==> config.mk <==
export PLATFORM = ihp-sg13g2
export DESIGN_NAME = alu_sequencer
export DESIGN_NICKNAME = d
export VERILOG_FILES = /design/src/rtl/alu_sequencer.sv
export SDC_FILE = /design/constraint.sdc
export NUM_CORES = 1
export LEC_CHECK = 0
export ABC_CLOCK_PERIOD_IN_PS = 1100
export BUFFER_PORTS_ARGS = -buffer_cell sg13g2_buf_2
export CORE_ASPECT_RATIO = 0.5
export CORE_UTILIZATION = 46
export CTS_CLUSTER_SIZE = 5
export DETAILED_ROUTE_END_ITERATION = 8
export PLACE_DENSITY = 0.76
export SLEW_MARGIN = 20
export SYNTH_ARGS = -nofsm -noshare
export SYNTH_HDL_FRONTEND = slang
export SYNTH_SLANG_ARGS = --single-unit
==> constraint.sdc <==
create_clock -name i_clk -period 1.1 [get_ports i_clk]
set_clock_uncertainty 0.1 [all_clocks]
set_input_delay 0.275 -clock i_clk [delete_from_list [all_inputs] [get_ports i_clk]]
set_output_delay 0.275 -clock i_clk [all_outputs]
set_load 0.02 [all_outputs]
==> src/rtl/alu_sequencer.sv <==
// alu_sequencer: request-driven controller for the 8-bit ALU.
// Accepts one operation per req valid/ready handshake, optionally preloads the ALU
// carry flag (PRESET), executes the op exactly once (EXEC), samples the ALU result
// and flags (CAPTURE), then returns result, flags and branch-taken on the response
// channel (RESP).
// Ports:
//   i_clk, i_reset          clock, synchronous active-high reset
//   i_req_*, o_req_ready     request channel (op, operands, carry-in, condition)
//   o_alu_fun_sel/a/b        drive ALU FunSel and operands
//   i_alu_out, i_alu_flags   ALU OutALU and ZCNO ([3]=Z, [2]=C, [1]=N, [0]=O)
//   o_resp_*, i_resp_ready   response channel (result, flags, taken)
module alu_sequencer (
  input  logic       i_clk,
  input  logic       i_reset,
  input  logic       i_req_valid,
  output logic       o_req_ready,
  input  logic [3:0] i_req_op,
  input  logic [7:0] i_req_a,
  input  logic [7:0] i_req_b,
  input  logic       i_req_carry_in,
  input  logic [2:0] i_req_cond,
  output logic [3:0] o_alu_fun_sel,
  output logic [7:0] o_alu_a,
  output logic [7:0] o_alu_b,
  input  logic [7:0] i_alu_out,
  input  logic [3:0] i_alu_flags,
  output logic       o_resp_valid,
  input  logic       i_resp_ready,
  output logic [7:0] o_resp_result,
  output logic [3:0] o_resp_flags,
  output logic       o_resp_taken
);

  localparam logic [3:0] FunPassA = 4'h0;
  localparam logic [3:0] FunLsl   = 4'hB;
  localparam logic [3:0] OpAddC   = 4'h4;
  localparam logic [3:0] OpCsr    = 4'hF;

  typedef enum logic [2:0] {StIdle, StPreset, StExec, StCapture, StResp} state_e;

  state_e     r_state, w_state_next;
  logic [3:0] r_op;
  logic [7:0] r_a, r_b;
  logic       r_cin;
  logic [2:0] r_cond;
  logic       r_track_c, r_c_known;
  logic [7:0] r_resp_result;
  logic [3:0] r_resp_flags;
  logic       r_resp_taken;
  logic       w_need_c;
  logic       w_taken;

  // Preset only when the op consumes carry and the ALU carry is not already correct.
  assign w_need_c = ((i_req_op == OpAddC) || (i_req_op == OpCsr)) &&
                    (!r_c_known || (r_track_c != i_req_carry_in));

  // Branch condition evaluated on the flags being captured this cycle.
  always_comb begin
    w_taken = 1'b0;
    unique case (r_cond)
      3'd0: w_taken = 1'b1;
      3'd1: w_taken = i_alu_flags[3];
      3'd2: w_taken = ~i_alu_flags[3];
      3'd3: w_taken = i_alu_flags[2];
      3'd4: w_taken = ~i_alu_flags[2];
      3'd5: w_taken = i_alu_flags[1];
      3'd6: w_taken = ~i_alu_flags[1];
      3'd7: w_taken = i_alu_flags[0];
      default: w_taken = 1'b0;
    endcase
  end

  // State register
  always_ff @(posedge i_clk) begin
    if (i_reset) begin
      r_state <= StIdle;
    end else begin
      r_state <= w_state_next;
    end
  end

  // Next-state logic
  always_comb begin
    w_state_next = r_state;
    unique case (r_state)
      StIdle:    if (i_req_valid) w_state_next = w_need_c ? StPreset : StExec;
      StPreset:  w_state_next = StExec;
      StExec:    w_state_next = StCapture;
      StCapture: w_state_next = StResp;
      StResp:    if (i_resp_ready) w_state_next = StIdle;
      default:   w_state_next = StIdle;
    endcase
  end

  // Outputs: the latched op reaches FunSel only in EXEC, so it executes exactly once.
  always_comb begin
    o_req_ready   = 1'b0;
    o_resp_valid  = 1'b0;
    o_alu_fun_sel = FunPassA;
    o_alu_a       = r_a;
    o_alu_b       = r_b;
    unique case (r_state)
      StIdle:  o_req_ready = 1'b1;
      StPreset: begin
        // LSL shifts the requested carry out of bit 7 into the ALU C flag.
        o_alu_fun_sel = FunLsl;
        o_alu_a       = {r_cin, 7'b0};
        o_alu_b       = 8'h00;
      end
      StExec:    o_alu_fun_sel = r_op;
      StCapture: o_alu_fun_sel = FunPassA;
      StResp:    o_resp_valid  = 1'b1;
      default:   o_alu_fun_sel = FunPassA;
    endcase
  end

  // Request latch, carry tracking and response capture
  always_ff @(posedge i_clk) begin
    if (i_reset) begin
      r_op          <= 4'h0;
      r_a           <= 8'h00;
      r_b           <= 8'h00;
      r_cin         <= 1'b0;
      r_cond        <= 3'd0;
      r_track_c     <= 1'b0;
      r_c_known     <= 1'b0;
      r_resp_result <= 8'h00;
      r_resp_flags  <= 4'h0;
      r_resp_taken  <= 1'b0;
    end else begin
      if ((r_state == StIdle) && i_req_valid) begin
        r_op   <= i_req_op;
        r_a    <= i_req_a;
        r_b    <= i_req_b;
        r_cin  <= i_req_carry_in;
        r_cond <= i_req_cond;
      end
      if (r_state == StPreset) begin
        r_track_c <= r_cin;
        r_c_known <= 1'b1;
      end
      if (r_state == StCapture) begin
        r_resp_result <= i_alu_out;
        r_resp_flags  <= i_alu_flags;
        r_resp_taken  <= w_taken;
        r_track_c     <= i_alu_flags[2];
        r_c_known     <= 1'b1;
      end
    end
  end

  assign o_resp_result = r_resp_result;
  assign o_resp_flags  = r_resp_flags;
  assign o_resp_taken  = r_resp_taken;

endmodule

==> metrics.txt, run 1 <==
I/O Pins=75; RSZ-0062 raised after global routing=true; Hold Vio Cnt, Final=0; fin. max-slew vios=0; initial antenna violation count=0; Yosys warnings=1; Metal4 Use GR=0; PwrDens=656 nW/um2; layout overhead on the synthesized area=37.9%; clock root cell=buf_4; H-tree depth=3; Tap Count=0; most used flip-flop cell after synthesis=dfrbpq_1; Via-to-Cell Ratio=4.90; worst path cell trace=nand2b_1 -> nor2_2 -> buf_8 -> buf_8 -> nor2b_1 -> buf_2; via count=1,930; largest net degree at the start of global routing=9; RR Endpoint=r_b[7]; Tmin final=1.32 ns; # port buffers=74; Least-Margin Pin Slew=0.211 ns; worst-case clock buffer depth=2; Num CTS Buffers=9; Non-Filler Cell Area, Final=5570 um2; critical-path maximum fanout=8; TritonCTS clock tree=done; WS Path Type=reg2out; GRT overflow=0; maxcap violations=0; Setup crit end=o_alu_b[4]; post-synthesis sequential area ratio=0.509; leakage=0.217 uW; Yosys reg bits=42; commonest non-fill, non-tap cell in the layout=buf_2; Hold Path Origin=i_req_a[4]; gr busiest metal=Metal2; Yosys cell types=30; Fmax=0.756 GHz; Critical R2R Launch=r_state[1]; GR Util All Layers=0.0666; CP endpoint kind=primary output; Metal2 wire length=4590 um; wire length on Metal4=228 um; GR Util Metal2=0.175; insertion delay to the later sink of the worst-skew pair=0.23 ns; number of clock sinks=42; final-stage net count=429; vias in the first global route=2,027; Antenna diodes=0; Worst-path clk slew=0.05 ns; drt first-iter violations=102; number of buffers and inverters on the critical path=3; DRC viols=0; pre-CTS WS=-0.000627 ns; final WL=8140 um; WL/cell=20.7 um; failing checks=setup timing; CP Launch Type=flip-flop; share of cells above drive strength 1=0.424; worst min-delay path category=in2reg; Std-Cell Rows=17; most used cell, CP=buf_8; CP Depth=6; final setup fails=46; family with the most delay on the worst path=buffers and inverters; R2R cell count=7; commonest cells after routing, fill and taps aside=78 x buf_2, 53 x nand2_1, 42 x tiehi, 40 x dfrbpq_1, 26 x nand2_2; Core Util, Final=0.656; Final GP Congestion=0.505; Tcrit/Tclk final=1.20; CP max-delay cell=dfrbpq_2; Metal3 WL=3320 um; status=complete, but fails checks; TritonRoute pass-1 iters=4; synthesized area per cell=17.2 um2; Relative slew margins=0.916; Critical Path RT=0.72 ns; Post-Syn Area=4040 um2; WP data arrival=0.95 ns; placed inst area=5120 um2; Detail Route Antenna Nets=0; Die Span Y=101 um; total core area=8480 um2; critical path's largest stage delay=0.20 ns; Metal3 Track Usage GR=0.101; global-route wire length before repair=12,900 um; worst setup margin=-0.223 ns; Post-Syn Instances=235; reg2reg setup slack=-0.04 ns; die footprint=17,000 um2; DP HPWL=6330 um; Worst VDD drop=0.00647 V; initial core utilization=0.476; CP startpoint=r_state[1]; die extent in x=168 um; max-fanout violation count=0; hold_buf cts=0
## where the power goes
part	switching, uW	total (uW)	internal [uW]
clock	364	692	327
combinational	356	725	369
sequential	38.8	2240	2200
total	759	3650	2890
## Yosys cell counts, types with 2 or more instances
cell | n | area (um2)
nor2_2 | 2 | 21.8
a22oi_1 | 2 | 21.7
buf_2 | 3 | 27.2
nand3_1 | 2 | 18.1
or2_1 | 2 | 18.1
and2_1 | 3 | 27.2
o21ai_1 | 2 | 18.1
a21oi_2 | 20 | 290
nor2_1 | 4 | 29.0
nor2b_1 | 18 | 163
nand2_2 | 20 | 218
nand2_1 | 59 | 428
buf_16 | 3 | 136
buf_1 | 3 | 21.8
dfrbpq_1 | 42 | 2060
buf_4 | 4 | 58.1
inv_1 | 4 | 21.8
mux2_1 | 4 | 72.6
nand2b_1 | 5 | 45.4
a21oi_1 | 23 | 209
## what timing repair did
item / 4_1_cts / 5_1_grt
setup endpoints to repair: 39 / 56
gates resized for setup: 17 / 18
setup buffers: 9 / 6
pin swaps: 2 / 4
## routing by layer
layer / part of all wire / vias to the layer above
Metal1: - / 1065
Metal2: 0.56 / 843
Metal3: 0.41 / 22
Metal4: 0.028 / 0
Metal5: 0 / -
## stage by stage
stage / TNS [ns] / power, uW / std cells / hold WS, ns
after global routing: -8.02 / 3800 / 394 / 0.0856
after floorplan: 0 / 2670 / 276 / 0.172
after detailed placement: -0.000627 / 2890 / 366 / 0.189
after global placement: 0 / 2870 / 366 / 0.182
final: -4.78 / 3650 / 394 / 0.108
after CTS: -4.71 / 3620 / 390 / 0.0956
## cell families (layout without fill, tap and decap cells)
kind of cell / Yosys count / after routing / share of synthesized area
AND/OR/NAND/NOR: 120 / 120 / 0.256
AO/OA/AOI/OAI: 49 / 49 / 0.140
flip-flops: 42 / 42 / 0.509
buffers and inverters: 18 / 136 / 0.0714
multiplexers: 4 / 4 / 0.0180
other: 1 / 42 / 0.00180
XOR/XNOR: 1 / 1 / 0.00359
## worst register-to-register path: stages, from the launching register on
cell and delay, ns:
dfrbpq_2 0.20, buf_2 0.09, nor3_2 0.12, buf_2 0.11, nand2_2 0.15, buf_8 0.14, nand2_1 0.05, a21oi_2 0.06
## final cells by class
type | count | area [um2]
Clock inverter | 6 | 32.7
Tie cell | 42 | 305
Clock buffer | 10 | 138
Timing Repair Buffer | 116 | 1270
Inverter | 4 | 21.8
Fill cell | 450 | 2910
Sequential cell | 42 | 2060
Multi-Input combinational cell | 174 | 1740
## registers in the layout, summed over array words and instances (netlist names)
register / flops
o_resp_result: 8
r_a: 8
r_b: 8
r_state: 3
o_resp_flags: 4
r_track_c: 1
r_cond: 3
o_resp_taken: 1
r_c_known: 1
r_cin: 1
r_op: 4
## worst min-delay path by stage
stage,to,slack [ns],cells after the start
after floorplan,r_op[2],0.17,2
after global placement,r_b[0],0.18,2
after detailed placement,r_op[2],0.19,2
after CTS,r_a[0],0.1,3
after global routing,r_b[4],0.09,3
final,r_a[4],0.11,3
Note: power is estimated with default switching activity, not from simulation.
==> run 2, diff against run 1 <==
- ABC_AREA: unset -> 1
- PLACE_DENSITY: 0.76 -> 0.77
==> metrics.txt, run 2 <==
status=complete, but fails checks; failing checks=setup timing; I/O Pins=75 (unchanged); DP HPWL=6550 um (+3.4%); maxcap violations=0 (unchanged); TritonCTS clock tree=done; GRT overflow=0 (unchanged); most used flip-flop cell after synthesis=dfrbpq_1; die extent in x=165 um (-1.7%); placed inst area=5020 um2 (-2.0%); RSZ-0062 raised after global routing=true; final WL=8830 um (+8.5%); drt first-iter violations=81 (-21%); via count=2,000 (+3.6%); WP data arrival=0.95 ns (about the same); largest cells by area after synthesis=dfrbpq_1 53%, o21ai_1 9.2%, a21oi_2 7.5%, inv_1 5.9%, a21oi_1 5.2%; critical path's largest stage delay=0.20 ns (about the same); Worst-path clk slew=0.05 ns (about the same); Critical Path RT=0.72 ns (about the same); Core Util, Final=0.745 (+0.0887); final-stage net count=443 (+3.3%); worst path cell trace=buf_4 -> nor2_2 -> nand2_2 -> o21ai_1 -> buf_2; total core area=7810 um2 (-7.9%); Detail Route Antenna Nets=0 (unchanged); DRC viols=0 (unchanged); Least-Margin Pin Slew=0.133 ns (-0.0785 ns); worst min-delay path category=in2reg; commonest non-fill, non-tap cell in the layout=buf_2; Std-Cell Rows=16 (-1); worst-case clock buffer depth=2 (unchanged); CP max-delay cell=dfrbpq_2; post-synthesis sequential area ratio=0.533 (+0.0232); Tcrit/Tclk final=1.21 (+0.00531); number of clock sinks=42 (unchanged); largest net degree at the start of global routing=9 (unchanged); max-fanout violation count=0 (unchanged); fin. max-slew vios=0 (unchanged); vias in the first global route=2,025 (-0.099%); TritonRoute pass-1 iters=4 (unchanged); clock root cell=buf_4; synthesized area per cell=16.0 um2 (-6.7%); initial antenna violation count=0 (unchanged); number of buffers and inverters on the critical path=2 (-1); Non-Filler Cell Area, Final=5820 um2 (+4.5%); critical-path maximum fanout=5 (-3); PwrDens=825 nW/um2 (+26%); Tmin final=1.33 ns (+0.00584 ns); insertion delay to the later sink of the worst-skew pair=0.23 ns (about the same); final setup fails=44 (-4.3%); share of cells above drive strength 1=0.418 (-0.00617); WL/cell=21.7 um (+5.0%); Hold Vio Cnt, Final=0 (unchanged); die footprint=16,400 um2 (-3.2%); reg2reg setup slack=-0.07 ns (-0.03 ns); Tap Count=0 (unchanged); CP Launch Type=flip-flop; Yosys warnings=1 (unchanged); Die Span Y=99.8 um (-1.4%); H-tree depth=3 (unchanged); wire length on Metal4=247 um (+8.3%); Via-to-Cell Ratio=4.91 (+0.32%); Final Power=4800 uW (+31%); Worst VDD drop=0.00699 V (+8.1%); Yosys cell types=22 (-27%); Fmax=0.753 GHz (-0.44%); area leader, netlist=dfrbpq_1; leakage=0.176 uW (-19%); Post-Syn Area=3860 um2 (-4.4%); initial core utilization=0.495 (+0.0185); Yosys reg bits=42 (unchanged); Relative slew margins=0.947 (+0.0313); global-route wire length before repair=13,100 um (+1.7%); register area=2060 um2 (about the same); Post-Syn Instances=241 (+2.6%); Metal3 WL=3200 um (-3.6%); Final GP Congestion=0.526 (+4.1%); # port buffers=74 (unchanged); layout overhead on the synthesized area=50.6%; worst setup margin=-0.228 ns (-0.00584 ns); commonest cells after routing, fill and taps aside=71 x buf_2, 46 x inv_1, 42 x tiehi, 39 x o21ai_1, 39 x dfrbpq_1; Antenna diodes=0 (unchanged); top-area cell type share of the netlist area=0.533 (+0.0232); WS Path Type=reg2out; fillers=348 (-23%); hold_buf cts=0 (unchanged); hold slack=0.0899 ns (-0.0183 ns); Num CTS Buffers=9 (unchanged); Multi-input gate area=1450 um2 (-17%); Metal2 wire length=5380 um (+17%); synth cell count leaders=42 x dfrbpq_1, 42 x inv_1, 39 x o21ai_1, 22 x a21oi_1, 22 x nor2_1; GR Util All Layers=0.0739 (+0.00729); CP endpoint kind=primary output; family with the most delay on the worst path=buffers and inverters
## run 2: changes by cell type after synthesis, moves of 3 or more
cell / delta
nor2b_1: -15
nand2_1: -39
nand3_1: +5
and2_1: -3
o21ai_1: +37
mux2_1: -4
nor2_1: +18
inv_1: +38
nand2_2: -18
## run 2: cell families after synthesis
| group | synth area share |
|---|---|
| simple gates | 0.127 |
| flops | 0.533 |
| other cells | 0.00188 |
| compound gates | 0.221 |
| buf+inv | 0.117 |
## run 2: per-stage QoR
| step | setup TNS (ns) | instances | worst slack (ns) |
|---|---|---|---|
| 2_1_floorplan | 0 | 282 | 0.0115 |
| 3_3_place_gp | 0 | 378 | 0.0226 |
| 3_5_place_dp | -0.0480 | 378 | -0.00960 |
| 4_1_cts | -5.63 | 404 | -0.198 |
| 5_1_grt | -7.55 | 407 | -0.291 |
| 6_report | -4.63 | 407 | -0.228 |
## run 2: layer usage
layer,track usage,up-vias,share of wire
Metal1,-,1091,-
Metal2,0.212,858,0.61
Metal3,0.0991,51,0.36
Metal4,0,0,0.028
Metal5,0,-,0
## run 2: layout make-up
cell class                 instances  area share
sequential                        42       0.355
timing repair buffer             122       0.275
multi-input combinational        143       0.249
tie                               42      0.0524
inverter                          43      0.0412
clock buffer                       9      0.0225
clock inverter                     6     0.00561
## run 2: worst reg2reg max path, stage by stage (launching register included)
cell and delay [ns]:
dfrbpq_2 0.20, buf_4 0.09, nor3_2 0.11, buf_2 0.10
nand2_2 0.08, buf_8 0.11, buf_8 0.08, o21ai_1 0.13
a21oi_2 0.05
## run 2: worst paths after layout
check	start	to	depth (start not counted)
worst max-delay path	r_state[0]	o_alu_fun_sel[1]	5
worst min-delay path	i_reset	r_track_c	2
worst max register to register	r_state[0]	r_a[4]	8
worst min register to register	r_c_known	r_c_known	2
## run 2: report_power, final
| part | switching, uW | internal (uW) |
|---|---|---|
| Clock | 361 | 317 |
| Sequential | 75.5 | 2400 |
| Combinational | 783 | 864 |
| Total | 1220 | 3580 |
## run 2: repair_timing
action,in CTS,in global routing
setup endpoints to repair,22,63
endpoints found under the hold margin,0,0
setup buffers,11,23
pin swaps,3,13
gates resized for setup,43,32
==> run 3, diff against run 2 <==
- ABC_AREA: 1 -> unset
- CORE_UTILIZATION: 46 -> 47
==> metrics.txt, run 3 (synthesized netlist as in run 1, its figures left out) <==
worst-case clock buffer depth=2 (unchanged); largest net degree at the start of global routing=9 (unchanged); Final Power=3760 uW (-22%); placed inst area=5070 um2 (+1.1%); Via-to-Cell Ratio=5.01 (+2.0%); RR Endpoint=r_cin; total core area=7900 um2 (+1.1%); fin. max-slew vios=0 (unchanged); reg2reg setup slack=-0.14 ns (-0.07 ns); worst path cell trace=buf_2 -> buf_8 -> nor2b_2 -> nand2_2 -> a21oi_2 -> buf_2; final setup fails=48 (+9.1%); number of buffers and inverters on the critical path=3 (+1); H-tree depth=3 (unchanged); max-fanout violation count=0 (unchanged); critical-path maximum fanout=4 (-1); layout overhead on the synthesized area=42.5%; Tcrit/Tclk final=1.22 (+0.0163); CP Launch Type=flip-flop; worst min-delay path category=in2reg; clock root cell=buf_4; Critical Path RT=0.72 ns (about the same); maxcap violations=0 (unchanged); Fmax=0.743 GHz (-1.3%); Setup crit end=o_alu_fun_sel[3]; Die Span Y=101 um (+0.75%); Tap Count=0 (unchanged); Worst VDD drop=0.0147 V (+110%); Worst-path clk slew=0.05 ns (about the same); drt first-iter violations=128 (+58%); GR Util All Layers=0.0692 (-0.00471); CP max-delay cell=dfrbpq_2; Non-Filler Cell Area, Final=5760 um2 (-1.1%); initial core utilization=0.511 (+0.0168); critical path's largest stage delay=0.20 ns (about the same); Antenna diodes=0 (unchanged); leakage=0.181 uW (+2.3%); Num CTS Buffers=9 (unchanged); Core Util, Final=0.729 (-0.0160); DP HPWL=6320 um (-3.5%); # port buffers=74 (unchanged); die footprint=16,700 um2 (+1.7%); commonest non-fill, non-tap cell in the layout=buf_2; worst setup margin=-0.246 ns (-0.0180 ns); Relative slew margins=0.895 (-0.0516); final WL=8530 um (-3.4%); WP data arrival=0.97 ns (+0.02 ns); fillers=349 (+0.29%); I/O Pins=75 (unchanged); most used cell, CP=buf_2; RSZ-0062 raised after global routing=true; pre-CTS WS=-0.0308 ns (-0.0212 ns); Metal2 wire length=4890 um (-9.1%); Final GP Congestion=0.529 (+0.57%); Detail Route Antenna Nets=0 (unchanged); TritonCTS clock tree=done; wire length on Metal4=193 um (-22%); status=complete, but fails checks; WL/cell=21.8 um (+0.58%); Critical R2R Launch=r_state[1]; number of clock sinks=42 (unchanged); insertion delay to the later sink of the worst-skew pair=0.23 ns (about the same); Tmin final=1.35 ns (+0.0180 ns); vias in the first global route=2,032 (+0.35%); hold_buf cts=0 (unchanged); global-route wire length before repair=12,700 um (-3.3%); PwrDens=653 nW/um2 (-21%); setup TNS=-7.87 ns (-3.24 ns); final-stage net count=426 (-3.8%); via count=1,960 (-2.0%); DRC viols=0 (unchanged); CP startpoint=r_state[1]; share of cells above drive strength 1=0.509 (+0.0913); failing checks=setup timing; R2R cell count=10 (+2); GRT overflow=0 (unchanged); commonest cells after routing, fill and taps aside=79 x buf_2, 49 x nand2_2, 42 x tiehi, 39 x dfrbpq_1, 30 x nand2_1; CP Depth=6 (+1); WS Path Type=reg2out; Metal3 WL=3440 um (+7.6%); Std-Cell Rows=16 (unchanged); CP endpoint kind=primary output; Least-Margin Pin Slew=0.262 ns (+0.129 ns); die extent in x=166 um (+0.91%); initial antenna violation count=0 (unchanged); Hold Vio Cnt, Final=0 (unchanged); TritonRoute pass-1 iters=4 (unchanged); family with the most delay on the worst path=buffers and inverters
run 3: cell types whose count changed in the layout (fill, tap and decap cells not counted), sizes merged, moves of 3 or more:
| cell | before | now |
|---|---|---|
| buf | 131 | 123 |
| nor2b | 4 | 19 |
| nand2 | 22 | 79 |
| mux2 | 0 | 4 |
| o21ai | 39 | 2 |
| nor2 | 22 | 6 |
| and2 | 0 | 3 |
| inv | 49 | 10 |
| nand3 | 7 | 2 |
run 3: per-layer routing:
layer | track usage | vias up | share of wire
Metal5 | 0 | - | 0
Metal4 | 0 | 0 | 0.023
Metal3 | 0.102 | 39 | 0.40
Metal2 | 0.189 | 863 | 0.57
Metal1 | - | 1058 | -
run 3: where the power goes:
part / internal [uW] / switching, uW
Combinational: 432 / 389
Sequential: 2200 / 48.2
Clock: 327 / 364
Total: 2960 / 801
run 3: stage by stage:
step           hold slack (ns)  instances
5_1_grt                 0.0704        391
3_5_place_dp             0.189        365
2_1_floorplan            0.172        276
3_3_place_gp             0.180        365
4_1_cts                 0.0888        387
6_report                 0.101        391
run 3: worst min path at each step:
stage               endpoint        from  cells past startpoint  slack [ns]
CTS                   r_a[1]  i_req_a[1]                      3        0.09
floorplan            r_op[2]     r_op[2]                      2        0.17
global placement      r_b[0]      r_b[0]                      2        0.18
detailed placement    r_b[1]      r_b[1]                      2        0.19
finish                r_a[7]  i_req_a[7]                      3        0.10
global route          r_a[4]  i_req_a[4]                      3        0.07
run 3: worst register-to-register path: stages, from the launching register on:
cell and delay [ns]:
dfrbpq_2 0.19, buf_2 0.08, buf_8 0.08, buf_8 0.07, nor3_2 0.13, buf_1 0.11
nand2_2 0.08, buf_8 0.10, buf_8 0.08, nand2_2 0.04, a21oi_2 0.06
run 3: cell type report:
cell class	count	area [um2]	area share
flip-flops and latches	42	2060	0.358
multi-input cells	174	1860	0.323
repair buffers	113	1340	0.232
tie cells	42	305	0.0529
clock buffers	10	138	0.0240
clock inverters	6	32.7	0.00567
inverters	4	21.8	0.00378
run 3: what timing repair did:
action                                  in CTS  in global routing
endpoints found under the setup margin      44                 49
resized for setup                           18                 54
pin swaps                                   13                 22
setup buffers                                7                  6
